<file path="src/rtl/gray_conv_arbiter.sv">
`default_nettype none
// ============================================================================
//  Module   : gray_conv_arbiter
//  Purpose  : Round-robin arbiter and sequencer that shares one binary/Gray
//             conversion unit between NREQ requesters. One job is in flight
//             at a time; its result is returned registered and tagged with
//             the owning requester's index.
//
//  Ports    : clk        rising-edge clock
//             rst        asynchronous, active-high reset
//             req        per-requester request level, held until its gnt
//             bin_in     operands, requester i at [i*SIZE +: SIZE]
//             mode_in    per-requester mode (0 = bin->Gray, 1 = Gray->bin)
//             gnt        one-hot completion pulse, coincident with res_valid
//             res_valid  one-cycle result strobe
//             res_id     index of the requester owning res_data
//             res_data   conversion result, held until the next res_valid
//             busy       high whenever the sequencer is not idle
//
//  Options  : GRAY_CONV_G2B_EN - when defined, mode_in is honoured and the
//             Gray->bin path is built as an iterative SIZE-cycle converter.
//             When undefined, mode_in is ignored and every job is bin->Gray.
//
//  Revision : 1.0 - initial release
// ============================================================================
module gray_conv_arbiter #(
    parameter int SIZE = 8,
    parameter int NREQ = 4
) (
    input  logic                      clk,
    input  logic                      rst,
    input  logic [NREQ-1:0]           req,
    input  logic [NREQ*SIZE-1:0]      bin_in,
    input  logic [NREQ-1:0]           mode_in,
    output logic [NREQ-1:0]           gnt,
    output logic                      res_valid,
    output logic [$clog2(NREQ)-1:0]   res_id,
    output logic [SIZE-1:0]           res_data,
    output logic                      busy
);

    localparam int c_ID_W = $clog2(NREQ);

    localparam logic [1:0] c_ST_IDLE = 2'd0;
    localparam logic [1:0] c_ST_CONV = 2'd1;
    localparam logic [1:0] c_ST_RESP = 2'd2;

    logic [1:0]         r_state;
    logic [c_ID_W-1:0]  r_ptr;
    logic [SIZE-1:0]    r_opnd;
    logic [c_ID_W-1:0]  r_cur_id;
    // Result is built here and only copied to res_data in RESP, so res_data
    // stays stable between strobes even while the iterative path is running.
    logic [SIZE-1:0]    r_acc;

    logic [c_ID_W:0]    w_cand;
    logic [c_ID_W-1:0]  w_sel_id;
    logic               w_sel_found;
    logic [SIZE-1:0]    w_sel_opnd;
    logic [c_ID_W-1:0]  w_ptr_next;

`ifdef GRAY_CONV_G2B_EN
    localparam int                c_K_W   = $clog2(SIZE);
    localparam logic [c_K_W-1:0]  c_K_MAX = c_K_W'(SIZE-1);

    logic               r_cur_mode;
    logic [c_K_W-1:0]   r_k;
    logic               w_sel_mode;
    logic               w_g2b_prev;
    logic               w_g2b_bit;
`else
    logic               w_unused_mode;
    assign w_unused_mode = ^mode_in;
`endif

    // Round-robin search: first asserted request at or above r_ptr, wrapping.
    // The candidate is one bit wider than an index so ptr+i never overflows.
    always_comb begin
        w_sel_id    = '0;
        w_sel_found = 1'b0;
        w_cand      = '0;
        for (int i = 0; i < NREQ; i++) begin
            w_cand = {1'b0, r_ptr} + (c_ID_W+1)'(i);
            if (w_cand >= (c_ID_W+1)'(NREQ)) begin
                w_cand = w_cand - (c_ID_W+1)'(NREQ);
            end
            if (!w_sel_found && req[w_cand[c_ID_W-1:0]]) begin
                w_sel_found = 1'b1;
                w_sel_id    = w_cand[c_ID_W-1:0];
            end
        end
    end

    // Operand mux with constant slice bounds.
    always_comb begin
        w_sel_opnd = '0;
        for (int i = 0; i < NREQ; i++) begin
            if (w_sel_id == c_ID_W'(i)) begin
                w_sel_opnd = bin_in[i*SIZE +: SIZE];
            end
        end
    end

    assign w_ptr_next = (r_cur_id == c_ID_W'(NREQ-1)) ? '0 : r_cur_id + c_ID_W'(1);

`ifdef GRAY_CONV_G2B_EN
    assign w_sel_mode = mode_in[w_sel_id];

    // b[k] = b[k+1] ^ g[k], MSB first. The bit above the MSB is taken as 0.
    // Higher bits of r_acc already hold the binary result when bit k is built.
    always_comb begin
        w_g2b_prev = 1'b0;
        for (int i = 0; i < SIZE-1; i++) begin
            if (r_k == c_K_W'(i)) begin
                w_g2b_prev = r_acc[i+1];
            end
        end
    end

    assign w_g2b_bit = w_g2b_prev ^ r_opnd[r_k];
`endif

    always_ff @(posedge clk or posedge rst) begin
        if (rst) begin
            r_state    <= c_ST_IDLE;
            r_ptr      <= '0;
            r_opnd     <= '0;
            r_cur_id   <= '0;
            r_acc      <= '0;
`ifdef GRAY_CONV_G2B_EN
            r_cur_mode <= 1'b0;
            r_k        <= '0;
`endif
            gnt        <= '0;
            res_valid  <= 1'b0;
            res_id     <= '0;
            res_data   <= '0;
            busy       <= 1'b0;
        end else begin
            gnt       <= '0;
            res_valid <= 1'b0;

            case (r_state)
                c_ST_IDLE: begin
                    if (w_sel_found) begin
                        r_opnd     <= w_sel_opnd;
                        r_cur_id   <= w_sel_id;
`ifdef GRAY_CONV_G2B_EN
                        r_cur_mode <= w_sel_mode;
                        r_k        <= c_K_MAX;
`endif
                        r_state    <= c_ST_CONV;
                        busy       <= 1'b1;
                    end
                end

                c_ST_CONV: begin
`ifdef GRAY_CONV_G2B_EN
                    if (r_cur_mode) begin
                        r_acc[r_k] <= w_g2b_bit;
                        if (r_k == '0) begin
                            r_state <= c_ST_RESP;
                        end else begin
                            r_k <= r_k - c_K_W'(1);
                        end
                    end else begin
                        r_acc   <= r_opnd ^ (r_opnd >> 1);
                        r_state <= c_ST_RESP;
                    end
`else
                    r_acc   <= r_opnd ^ (r_opnd >> 1);
                    r_state <= c_ST_RESP;
`endif
                end

                c_ST_RESP: begin
                    res_valid <= 1'b1;
                    gnt       <= {{(NREQ-1){1'b0}}, 1'b1} << r_cur_id;
                    res_id    <= r_cur_id;
                    res_data  <= r_acc;
                    r_ptr     <= w_ptr_next;
                    r_state   <= c_ST_IDLE;
                    busy      <= 1'b0;
                end

                default: begin
                    r_state <= c_ST_IDLE;
                    busy    <= 1'b0;
                end
            endcase
        end
    end

endmodule
`default_nettype wire

</file>
<file path="config.mk">
export PLATFORM = asap7
export DESIGN_NAME = gray_conv_arbiter
export DESIGN_NICKNAME = d
export VERILOG_FILES = /design/src/rtl/gray_conv_arbiter.sv
export SDC_FILE = /design/constraint.sdc
export NUM_CORES = 1
export LEC_CHECK = 0
export BUFFER_PORTS_ARGS = -buffer_cell BUFx2_ASAP7_75t_R
export CORE_ASPECT_RATIO = 1.1
export CORE_MARGIN = 1
export CORE_UTILIZATION = 49
export CORNER = BC
export DETAILED_ROUTE_END_ITERATION = 6
export MAX_ROUTING_LAYER = M5
export PLACE_DENSITY = 0.82
export SLEW_MARGIN = 5
export SYNTH_ARGS = -nofsm -noshare
export SYNTH_HDL_FRONTEND = slang
export SYNTH_SLANG_ARGS = --single-unit
</file>
<file path="constraint.sdc">
# times in ps, capacitances in fF
create_clock -name clk -period 180 [get_ports clk]
set_input_delay 9 -clock clk [delete_from_list [all_inputs] [get_ports clk]]
set_output_delay 9 -clock clk [all_outputs]
set_load 5 [all_outputs]
</file>
[Yosys cells after proc, flatten, opt, wreduce, memory -nomap -nowiden]
Cells that the tools add are included.
Word-level totals
  register bits: 38
  bits in latches: 0
  bits in writable memories: 0
  bits in read-only memories: 0
  input bits: 42
  output and inout bits: 16
  word-level logic and storage cells: 77
  memories: 0
Cells by class
  add/sub/neg operators: 8
  multipliers: 0
  div/mod/pow operators: 0
  $lt $le $gt $ge: 8
  equal/unequal tests: 7
  shift-type cells: 1
  mux-type cells: 31
  bitwise operators: 2
  reductions and logical operators: 10
Operators with widths (count)
  2-to-1 mux 8 bit: 4
  2-to-1 mux 2 bit: 10
  < comparator 2 x 3 -> 1 bit, second input constant: 4
  2-to-1 mux 1 bit: 10
  >= comparator 3 bit, second input constant: 3
  binary-select mux 1 bit (select 2 bit): 4
  equality test 2 bit, second input constant: 4
  subtractor 2 x 1 -> 2 bit, second input constant: 4
  bitwise XOR 8 x 7 -> 8 bit: 1
  adder 2 x 2 -> 3 bit, second input constant: 2
  equality test 2 x 1 -> 1 bit, second input constant: 2
  zero test 2 bit: 2
  2-to-1 mux 4 bit: 1
  case mux 2 bit (2 select lines): 1
  AND reduction 2 bit: 2
  << shifter 1 x 2 -> 4 bit, first input constant: 1
  adder 2 x 1 -> 3 bit, second input constant: 1
  >= comparator 2 x 3 -> 1 bit, second input constant: 1
  logical AND 1 bit: 3
  zero test 1 bit: 3
  adder 2 x 1 -> 2 bit, second input constant: 1
  != test 2 bit, second input constant: 1
  case mux 1 bit (2 select lines): 1
  inverter 1 bit: 1

[Longest topological paths before layout]
Gate-level depths: netlist (run 1).
  word-level depth: 19
  mapped depth: 8
  gate-level depth less buffers: 5

[Worst setup path after synthesis (run 1)]
OpenSTA, ideal clock, no wires.
  path kind: flip-flop to flip-flop
  start: register r_ptr[1]
  end: register r_opnd[3]
  setup time: 14.9 ps
  arrival: 187.7 ps
  required time: 165.1 ps
  path slack: -22.6 ps
  stages on the path, launching flop included: 8
  path buffers: 2
  period minus slack after synthesis: 202.6 ps
  cell sequence: DFFASRHQNx1 -> INVx2 -> AO21x1 -> BUFx6f -> AO221x1 -> BUFx6f -> AO221x1 -> AND4x2
Between the ends
  cells in the longest elaborated chain, start to end: 19
  elaborated cells on any way between the ends: 46
  those cells by class: add/sub (7); order compare (4); eq/ne (3); mux (24); reduce/logical (8)
Ends and longest elaborated chain
  start: declaration: line 49  | logic [c_ID_W-1:0] r_ptr;
  start signal: assignment: line 181  | r_ptr <= w_ptr_next;
  parallel branches: the longest is 19 deep, another holds adder 2 x 1 -> 3 bit
  end signal: assignment: line 146  | r_opnd <= w_sel_opnd;
  end: declaration: line 50  | logic [SIZE-1:0] r_opnd;
Several ways; the timed one is not identified. The select of a mux whose other input is x is not followed.
A chain may end at the register's enable or synchronous reset.

[Worst setup path after layout (run 1)]
  start: register r_ptr[1]
  end: register r_opnd[4]
Same word-level chain as after synthesis.

==> results of run 1 <==
-- cell families after synthesis --
| kind of cell | Yosys count | share of synthesized area, % |
|---|---|---|
| compound gates | 49 | 19.1 |
| xor+xnor | 8 | 4.03 |
| buf+inv | 40 | 7.60 |
| flops | 38 | 45.3 |
| other cells | 1 | 0.137 |
| simple gates | 79 | 23.9 |
-- cells in the final DEF (no fill, tap or decap), types with 6 or more instances in the layout --
cell / n
NAND2x1: 27
OR4x1: 16
AND2x2: 12
AO221x1: 6
OA21x2: 19
INVx1: 25
DFFASRHQNx1: 38
BUFx3: 19
XOR2x2: 8
BUFx2: 70
TIEHIx1: 38
BUFx6f: 6
-- final cells by class --
class                      instances  area, sq um  share of cell area [%]
inverter                          28         1.30                    3.07
multi-input combinational        136         15.0                    35.4
sequential                        38         14.4                    34.1
tap                               62         1.81                    4.28
clock inverter                     1       0.0875                   0.207
timing repair buffer              90         7.28                    17.2
clock buffer                       7        0.773                    1.83
tie                               38         1.66                    3.93
-- through the flow --
| step | instance area, sq um | hold WS [ps] | std cells | setup TNS (ps) | worst slack, ps |
|---|---|---|---|---|---|
| after floorplan | 33.4 | 27.3 | 252 | -146 | -22.6 |
| after global placement | 40.3 | 30.3 | 377 | -36.1 | -7.65 |
| after detailed placement | 40.3 | 30.4 | 377 | -60.4 | -10.6 |
| after CTS | 42.0 | 0.235 | 396 | -72.1 | -11.6 |
| after global routing | 42.3 | 0.0535 | 400 | -120 | -18.8 |
| final | 42.3 | 1.22 | 400 | -72.2 | -12.0 |
-- routing by layer --
metal / vias to the layer above / share of wire, %
M4: 24 / 12
M5: 0 / 3.8
M3: 140 / 49
M2: 1201 / 35
M1: 952 / -
M7: - / 0
M6: 0 / 0
-- report_power, final --
part           switching, W  leakage, nW  internal, W
Clock              0.000106        0.663     0.000104
Sequential         0.000130         4.54     0.000538
Combinational      0.000528         16.4     0.000578
-- sequential cells by signal, summed over array words and instances, names as in the netlist --
register and cells:
busy 1, res_valid 1, r_acc 8, res_id 2
r_state 2, gnt 4, r_cur_id 2, r_opnd 8
r_ptr 2, res_data 8
-- worst reg2reg max path: cells and delay by family (launching register included) --
family                 cells  stage delay [ps]
AO/OA/AOI/OAI              3               74
buffers and inverters      2               27
flip-flops                 1               55
AND/OR/NAND/NOR            1               24
-- how the worst max path moves through the flow --
| stage | startpoint | to | slack (ps) | cells after the start |
|---|---|---|---|---|
| 2_1_floorplan | r_ptr[1] | r_opnd[3] | -23 | 7 |
| 3_3_place_gp | r_ptr[1] | r_opnd[7] | -8 | 6 |
| 3_5_place_dp | r_ptr[1] | r_opnd[7] | -11 | 6 |
| 4_1_cts | r_ptr[1] | r_opnd[4] | -12 | 6 |
| 5_1_grt | r_ptr[1] | r_opnd[7] | -19 | 6 |
| 6_report | r_ptr[1] | r_opnd[4] | -12 | 6 |
-- timing repair --
action                                  4_1_cts  5_1_grt
cloned                                        0        1
pin swaps                                     3        2
endpoints found under the setup margin        8        8
hold buffers                                  9        3
gates resized for setup                       1        1
setup buffers                                 2        0
endpoints found under the hold margin        45        2
==> results.toml, run 1 <==
[route]
drc = 0
ant_nets = 0
wl_m4_um = 67
post_drt_wl_per_cell_um = 1.45
wl_um = 578
first_pass_iters = 4
vias = 2317
m3_length_um = 286
drtIter0Drc = 68
viasPerCell = 5.79
wl_m2_um = 201

[placement]
place.gp.congestion = 0.561
hpwl_um = 452
portBuffers = 53

[synthesis]
ys_types = 31
netlist_instances = 215
synth_ff_type = "DFFASRHQNx1"
ys_warn_count = 1
synth_common_cells = "38 x DFFASRHQNx1, 27 x NAND2x1, 25 x INVx1"
synth_area_per_cell_sq_um = 0.148
yosysSeqAreaShare_pct = 45.3
synthTopCellsByArea = "DFFASRHQNx1 45%, NAND2x1 7.4%, OA21x2 6.1%"
yosysMostFrequentCell = "DFFASRHQNx1"
synth-async-reset-ratio_pct = 100
synth_seq_cells = 38
yosysTopAreaCell = "DFFASRHQNx1"
netlist.area_leader.share_pct = 45.3
syn_area_sq_um = 31.8

[final_layout]
diodes = 0
num-fill-cells = 353
final_util_pct = 66.3
drive_gt1_share_pct = 44.7
area_growth_syn_to_layout_pct = 32.8
layout.nets = 379

[timing]
setup_viol = 8
slew_headroom_pct = 83.5
hold_violations = 0
tightest_slew_ps = 52.8
finalCritPeriodShare_pct = 107
max_freq_ghz = 5.21
finClkSkew_ps = 3.01
report.final.slew_viol_count = 0
rsz0062_at_grt = "true"
min_period_ps = 192
setup_ws_ps = -12.0

[power_and_ir_drop]
ir_worst_vdd_v = 0.00994
power_leakage_nw = 21.6
power.total_w = 0.00198
p_per_area_mw_per_mm2 = 46900

[worst_setup_path]
cp_cell_sequence = "INVx2 -> BUFx3 -> AO211x2 -> AO221x2 -> AO221x1 -> AND4x2"
worstSetupEndpointType = "register"
critPathTopFamily = "compound AO/OA/AOI/OAI gates"
worstRegToRegCells = 6
worstPathMaxFanout = 6
crit_slowest_cell = "DFFASRHQNx1"
critPathKind = "register to register"
startpoint_type = "register"
reg2reg_to = "r_opnd[4]"
reg2reg_setup_slack_ps = -12
cp_slowest_stage_delay_ps = 55
arrival_ps = 218
regToRegStartpoint = "r_ptr[1]"
cp.required_ps = 206
cp_num_buf_inv = 2

[global_route]
gr-usage-all-layers_pct = 9.70
grt_first_pass_wirelength_um = 983
grtUsagem3_pct = 14.9
overflow = 0
grt_use_m2_pct = 16.7
grt.busiest_layer = "M2"
grt_max_degree = 39
first_global_vias = 2252
m4_usage_pct = 2.92

[floorplanning]
die_w_um = 9.68
num_io_pins = 58
initial_core_util_pct = 49.9
dieArea_sq_um = 101
std_cell_rows = 31
die_h_um = 10.5
coreArea_sq_um = 63.7

[min_path]
hp-class = "primary input to register"
holdPathStages = 3
hold_path_startpoint = "bin_in[18]"
min_to = "r_opnd[2]"

[cts]
htree_levels = 2
clk_latency_ps = 38
cts.path.max_buffers = 2
cts_tree = "built"
cts_made_buffers = 5
clk_pin_slew_worst_paths_ps = 26
cts.sinks = 38
clockRootBuffer = "BUFx2"

[outcome]
violations = "negative setup slack"
outcome = "finished, violations left"

[run]
drv_cap = 0
Power figures use the tool's default switching activity.
==> run 2: changes to the inputs <==
--- a/config.mk
+++ b/config.mk
@@ -13,6 +13,7 @@
 export DETAILED_ROUTE_END_ITERATION = 6
 export MAX_ROUTING_LAYER = M5
 export PLACE_DENSITY = 0.82
+export RECOVER_POWER = 25
 export SLEW_MARGIN = 5
 export SYNTH_ARGS = -nofsm -noshare
 export SYNTH_HDL_FRONTEND = slang
==> results.toml, run 2 (synthesis gave the netlist of run 1 again) <==
[cts]
htree_levels = 2
clk_pin_slew_worst_paths_ps = 26
cts.sinks = 38
clockRootBuffer = "BUFx2"
cts_made_buffers = 5
cts_tree = "built"
clk_latency_ps = 38
cts.path.max_buffers = 2

[global_route]
m4_usage_pct = 2.92
grt_max_degree = 39
grt.busiest_layer = "M2"
grtUsagem3_pct = 14.9
grt_first_pass_wirelength_um = 983
overflow = 0
first_global_vias = 2252
gr-usage-all-layers_pct = 9.70
grt_use_m2_pct = 16.7

[timing]
tightest_slew_ps = 120
max_freq_ghz = 5.21
report.final.slew_viol_count = 0
setup_viol = 8
tns_ps = -72.2
finClkSkew_ps = 3.01
finalCritPeriodShare_pct = 107
rsz0062_at_grt = "true"
hold_violations = 0
whs_ps = 1.22
slew_headroom_pct = 62.7
min_period_ps = 192
setup_ws_ps = -12.0

[route]
wl_um = 578
drtIter0Drc = 68
ant_nets = 0
viasPerCell = 5.79
post_drt_wl_per_cell_um = 1.45
first_pass_iters = 4
vias = 2317
drc = 0

[worst_setup_path]
critPathKind = "register to register"
worstPathMaxFanout = 6
worstRegToRegCells = 6
arrival_ps = 218
startpoint_type = "register"
reg2reg_setup_slack_ps = -12
cp.required_ps = 206
regToRegStartpoint = "r_ptr[1]"
worstSetupEndpointType = "register"
reg2reg_to = "r_opnd[4]"

[power_and_ir_drop]
p_per_area_mw_per_mm2 = 47000
swShare_pct = 38.5
power_leakage_nw = 21.5
p_clk_share_pct = 10.6
ir_worst_vdd_v = 0.00994
p_comb_share_pct = 55.8
p_switching_w = 0.000764
p_int_w = 0.00122
p_seq_share_pct = 33.7

[floorplanning]
coreArea_sq_um = 63.7
dieArea_sq_um = 101
die_w_um = 9.68
num_io_pins = 58
die_h_um = 10.5
initial_core_util_pct = 49.9
std_cell_rows = 31

[min_path]
holdPathStages = 3
min_to = "r_opnd[2]"
hold_path_startpoint = "bin_in[18]"
hp-class = "primary input to register"

[final_layout]
layout_common_cells = "71 x BUFx2, 38 x DFFASRHQNx1, 38 x TIEHIx1"
final_common_cell = "BUFx2"
multiInputGateArea_sq_um = 15.0
layout.nets = 379
num-fill-cells = 355
reg_top3 = "r_acc x8, r_opnd x8, res_data x8"
fin_area_sq_um = 42.2
register_area_sq_um = 14.4
drive_gt1_share_pct = 44.7
area_growth_syn_to_layout_pct = 32.6
diodes = 0

[run]
drv_cap = 0

[placement]
portBuffers = 53
hpwl_um = 452
place.gp.congestion = 0.561
placed_cell_area_sq_um = 40.3

[outcome]
violations = "negative setup slack"
outcome = "finished, violations left"
[run 2: changes by cell type in the layout (fill, tap and decap cells not counted)]
cell | previous run | this run
BUFx2 | 70 | 71
BUFx6f | 6 | 5
[run 2: repair_timing]
| item | in CTS | in global routing |
|---|---|---|
| pin swaps | 3 | 2 |
| setup buffers | 2 | 0 |
| hold endpoints to repair | 45 | 2 |
| gates cloned | 0 | 1 |
| hold buffers | 9 | 3 |
| setup endpoints to repair | 8 | 8 |
| gates resized for setup | 1 | 1 |
[run 2: per-stage QoR]
step / setup WS (ps) / utilization (%) / power (W) / instances
floorplan: -22.6 / - / 0.00155 / 252
global placement: -7.65 / 63.2 / 0.00175 / 377
finish: -12.0 / 66.2 / 0.00198 / 400
CTS: -11.6 / 65.9 / 0.00198 / 396
detailed placement: -10.6 / 63.2 / 0.00176 / 377
global route: -18.8 / 66.2 / 0.00205 / 400
[run 2: layout make-up]
type                            instances  area share [%]
Multi-Input combinational cell        136            35.5
Tie cell                               38            3.94
Clock inverter                          1           0.207
Sequential cell                        38            34.1
Inverter                               28            3.07
Tap cell                               62            4.28
Timing Repair Buffer                   90            17.1
Clock buffer                            7            1.83
[run 2: power groups by stage]
stage                     clock [W]  combinational, W  sequential [W]
after detailed placement          0           0.00108        0.000680
after floorplan                   0          0.000887        0.000659
after global placement            0           0.00108        0.000677
after CTS                  0.000212           0.00110        0.000670
after global routing       0.000220           0.00115        0.000679
final                      0.000209           0.00111        0.000668
[run 2: worst max path at each step]
stage,startpoint,to,cells after the start
finish,r_ptr[1],r_opnd[4],6
detailed placement,r_ptr[1],r_opnd[7],6
global route,r_ptr[1],r_opnd[7],6
CTS,r_ptr[1],r_opnd[4],6
global placement,r_ptr[1],r_opnd[7],6
floorplan,r_ptr[1],r_opnd[3],7
[run 2: worst max-delay path, stage by stage (launching register included)]
cell and delay [ps]:
DFFASRHQNx1 55, INVx2 12, BUFx3 15, AO211x2 23, AO221x2 31, AO221x1 18, AND4x2 24
[run 2: layer usage]
| metal | wire length (um) | vias to the layer above | share of wire (%) |
|---|---|---|---|
| M7 | 0 | - | 0 |
| M6 | 0 | 0 | 0 |
| M5 | 22 | 0 | 3.8 |
| M4 | 67 | 24 | 12 |
| M3 | 286 | 140 | 49 |
| M2 | 201 | 1201 | 35 |
| M1 | - | 952 | - |
==> run 3: changes to the inputs <==
--- a/config.mk
+++ b/config.mk
@@ -8,11 +8,11 @@
 export BUFFER_PORTS_ARGS = -buffer_cell BUFx2_ASAP7_75t_R
 export CORE_ASPECT_RATIO = 1.1
 export CORE_MARGIN = 1
-export CORE_UTILIZATION = 49
+export CORE_UTILIZATION = 30
 export CORNER = BC
 export DETAILED_ROUTE_END_ITERATION = 6
 export MAX_ROUTING_LAYER = M5
-export PLACE_DENSITY = 0.82
+export PLACE_DENSITY = 0.62
 export RECOVER_POWER = 25
 export SLEW_MARGIN = 5
 export SYNTH_ARGS = -nofsm -noshare
==> results.toml, run 3 (synthesis gave the netlist of run 1 again) <==
[outcome]
outcome = "finished, violations left"
violations = "negative setup slack"

[timing]
hold_violations = 0
setup_viol = 8
min_period_ps = 196
tns_ps = -99.6
finalCritPeriodShare_pct = 109
max_freq_ghz = 5.11
tightest_slew_ps = 122
report.final.slew_viol_count = 0
finClkSkew_ps = 3.29
rsz0062_at_grt = "true"
whs_ps = 2.04
slew_headroom_pct = 61.8
setup_ws_ps = -15.9

[worst_setup_path]
cp_cell_sequence = "INVx2 -> AO21x2 -> AO221x1 -> BUFx6f -> AO221x1 -> AND4x2"
worstPathMaxFanout = 13
cp_slowest_stage_delay_ps = 57
crit_slowest_cell = "DFFASRHQNx1"
cp.required_ps = 206
worst_path_most_repeated_cell = "AO221x1"
critPathKind = "register to register"
critPathTopFamily = "compound AO/OA/AOI/OAI gates"
worstSetupEndpointType = "register"
arrival_ps = 222
cp_num_buf_inv = 2
startpoint_type = "register"

[route]
viasPerCell = 5.51
ant_nets = 0
drtIter0Drc = 90
post_drt_wl_per_cell_um = 1.46
first_pass_iters = 4
drc = 0
wl_um = 609
vias = 2303

[final_layout]
final_util_pct = 41.4
num-fill-cells = 528
area_growth_syn_to_layout_pct = 34.0
layout.nets = 381
reg_top3 = "r_acc x8, r_opnd x8, res_data x8"
stdcell_count = 418
diodes = 0
layout_common_cells = "79 x BUFx2, 38 x DFFASRHQNx1, 38 x TIEHIx1"
drive_gt1_share_pct = 45.6
final_common_cell = "BUFx2"

[cts]
htree_levels = 2
cts.sinks = 38
clk_pin_slew_worst_paths_ps = 27
cts_made_buffers = 5
clockRootBuffer = "BUFx2"
cts_tree = "built"
clk_latency_ps = 39
cts.path.max_buffers = 2

[global_route]
grt_first_pass_wirelength_um = 1020
overflow = 0
gr-usage-all-layers_pct = 6.75
grt_max_degree = 39
first_global_vias = 2185

[floorplanning]
initial_core_util_pct = 30.9
coreArea_sq_um = 103
std_cell_rows = 39
dieArea_sq_um = 151
die_w_um = 11.8
num_io_pins = 58
die_h_um = 12.8

[power_and_ir_drop]
ir_worst_vdd_v = 0.00918
power_leakage_nw = 21.4
p_per_area_mw_per_mm2 = 45300

[placement]
portBuffers = 53
placed_cells = 389
hpwl_um = 467
place.gp.congestion = 0.533

[run]
drv_cap = 0

[min_path]
hp-class = "primary input to register"
==> run 3: changes by cell type in the layout (fill, tap and decap cells not counted) <==
cell    change
AO21x2      +1
BUFx6f      +1
INVx2       +1
INVx1       -1
INVx3       +2
BUFx12      -1
AO21x1      -1
INVx4       -1
BUFx2       +8
BUFx3       -7
==> run 3: per-stage QoR <==
stage | power (W) | instance area [sq um] | worst slack, ps
after floorplan | 0.00155 | 33.4 | -22.6
after global placement | 0.00175 | 40.4 | -11.5
after detailed placement | 0.00175 | 40.4 | -12.8
after CTS | 0.00194 | 42.0 | -15.5
after global routing | 0.00201 | 42.6 | -21.3
final | 0.00193 | 42.6 | -15.9
==> run 3: worst paths after layout <==
path,from,to,slack (ps),depth (start not counted)
max,r_ptr[1],r_opnd[6],-16,6
min,bin_in[6],r_opnd[6],2,3
max reg2reg,r_ptr[1],r_opnd[6],-16,6
min reg2reg,r_acc[7],r_acc[7],42,1
max in group asynchronous,rst,r_opnd[4],136,4
min in group asynchronous,rst,res_valid,18,4
==> run 3: cell type report <==
cell class / instances / area [sq um] / share of cell area [%]
multi-input combinational: 136 / 15.0 / 35.1
sequential: 38 / 14.4 / 33.8
timing repair buffer: 92 / 7.32 / 17.2
tap: 78 / 2.27 / 5.33
tie: 38 / 1.66 / 3.90
inverter: 28 / 1.31 / 3.08
clock buffer: 6 / 0.539 / 1.26
clock inverter: 2 / 0.146 / 0.342
==> run 3: tightest hold or removal path: stages <==
cell and delay (ps):
BUFx2 10, OR4x1 22, AND4x2 14
==> run 3: where the power goes <==
| part | leakage [nW] | internal, W | switching, W |
|---|---|---|---|
| Clock | 0.468 | 0.0000688 | 0.000108 |
| Combinational | 16.4 | 0.000563 | 0.000522 |
| Sequential | 4.54 | 0.000538 | 0.000131 |
| Total | 21.4 | 0.00117 | 0.000762 |
==> run 3: repair_timing <==
| item | in CTS | in global routing |
|---|---|---|
| resized for setup | 1 | 2 |
| hold buffers | 11 | 9 |
| setup endpoints to repair | 8 | 16 |
| endpoints found under the hold margin | 45 | 6 |
| setup buffers | 1 | 0 |
==> run 3: layer usage <==
layer	wire length [um]	vias to the layer above	global-route usage, %	share of wire [%]
M1	-	956	-	-
M5	26	0	1.82	4.3
M7	0	-	-	0
M3	267	99	9.15	44
M4	43	23	1.75	7.1
M6	0	0	-	0
M2	273	1225	12.9	45
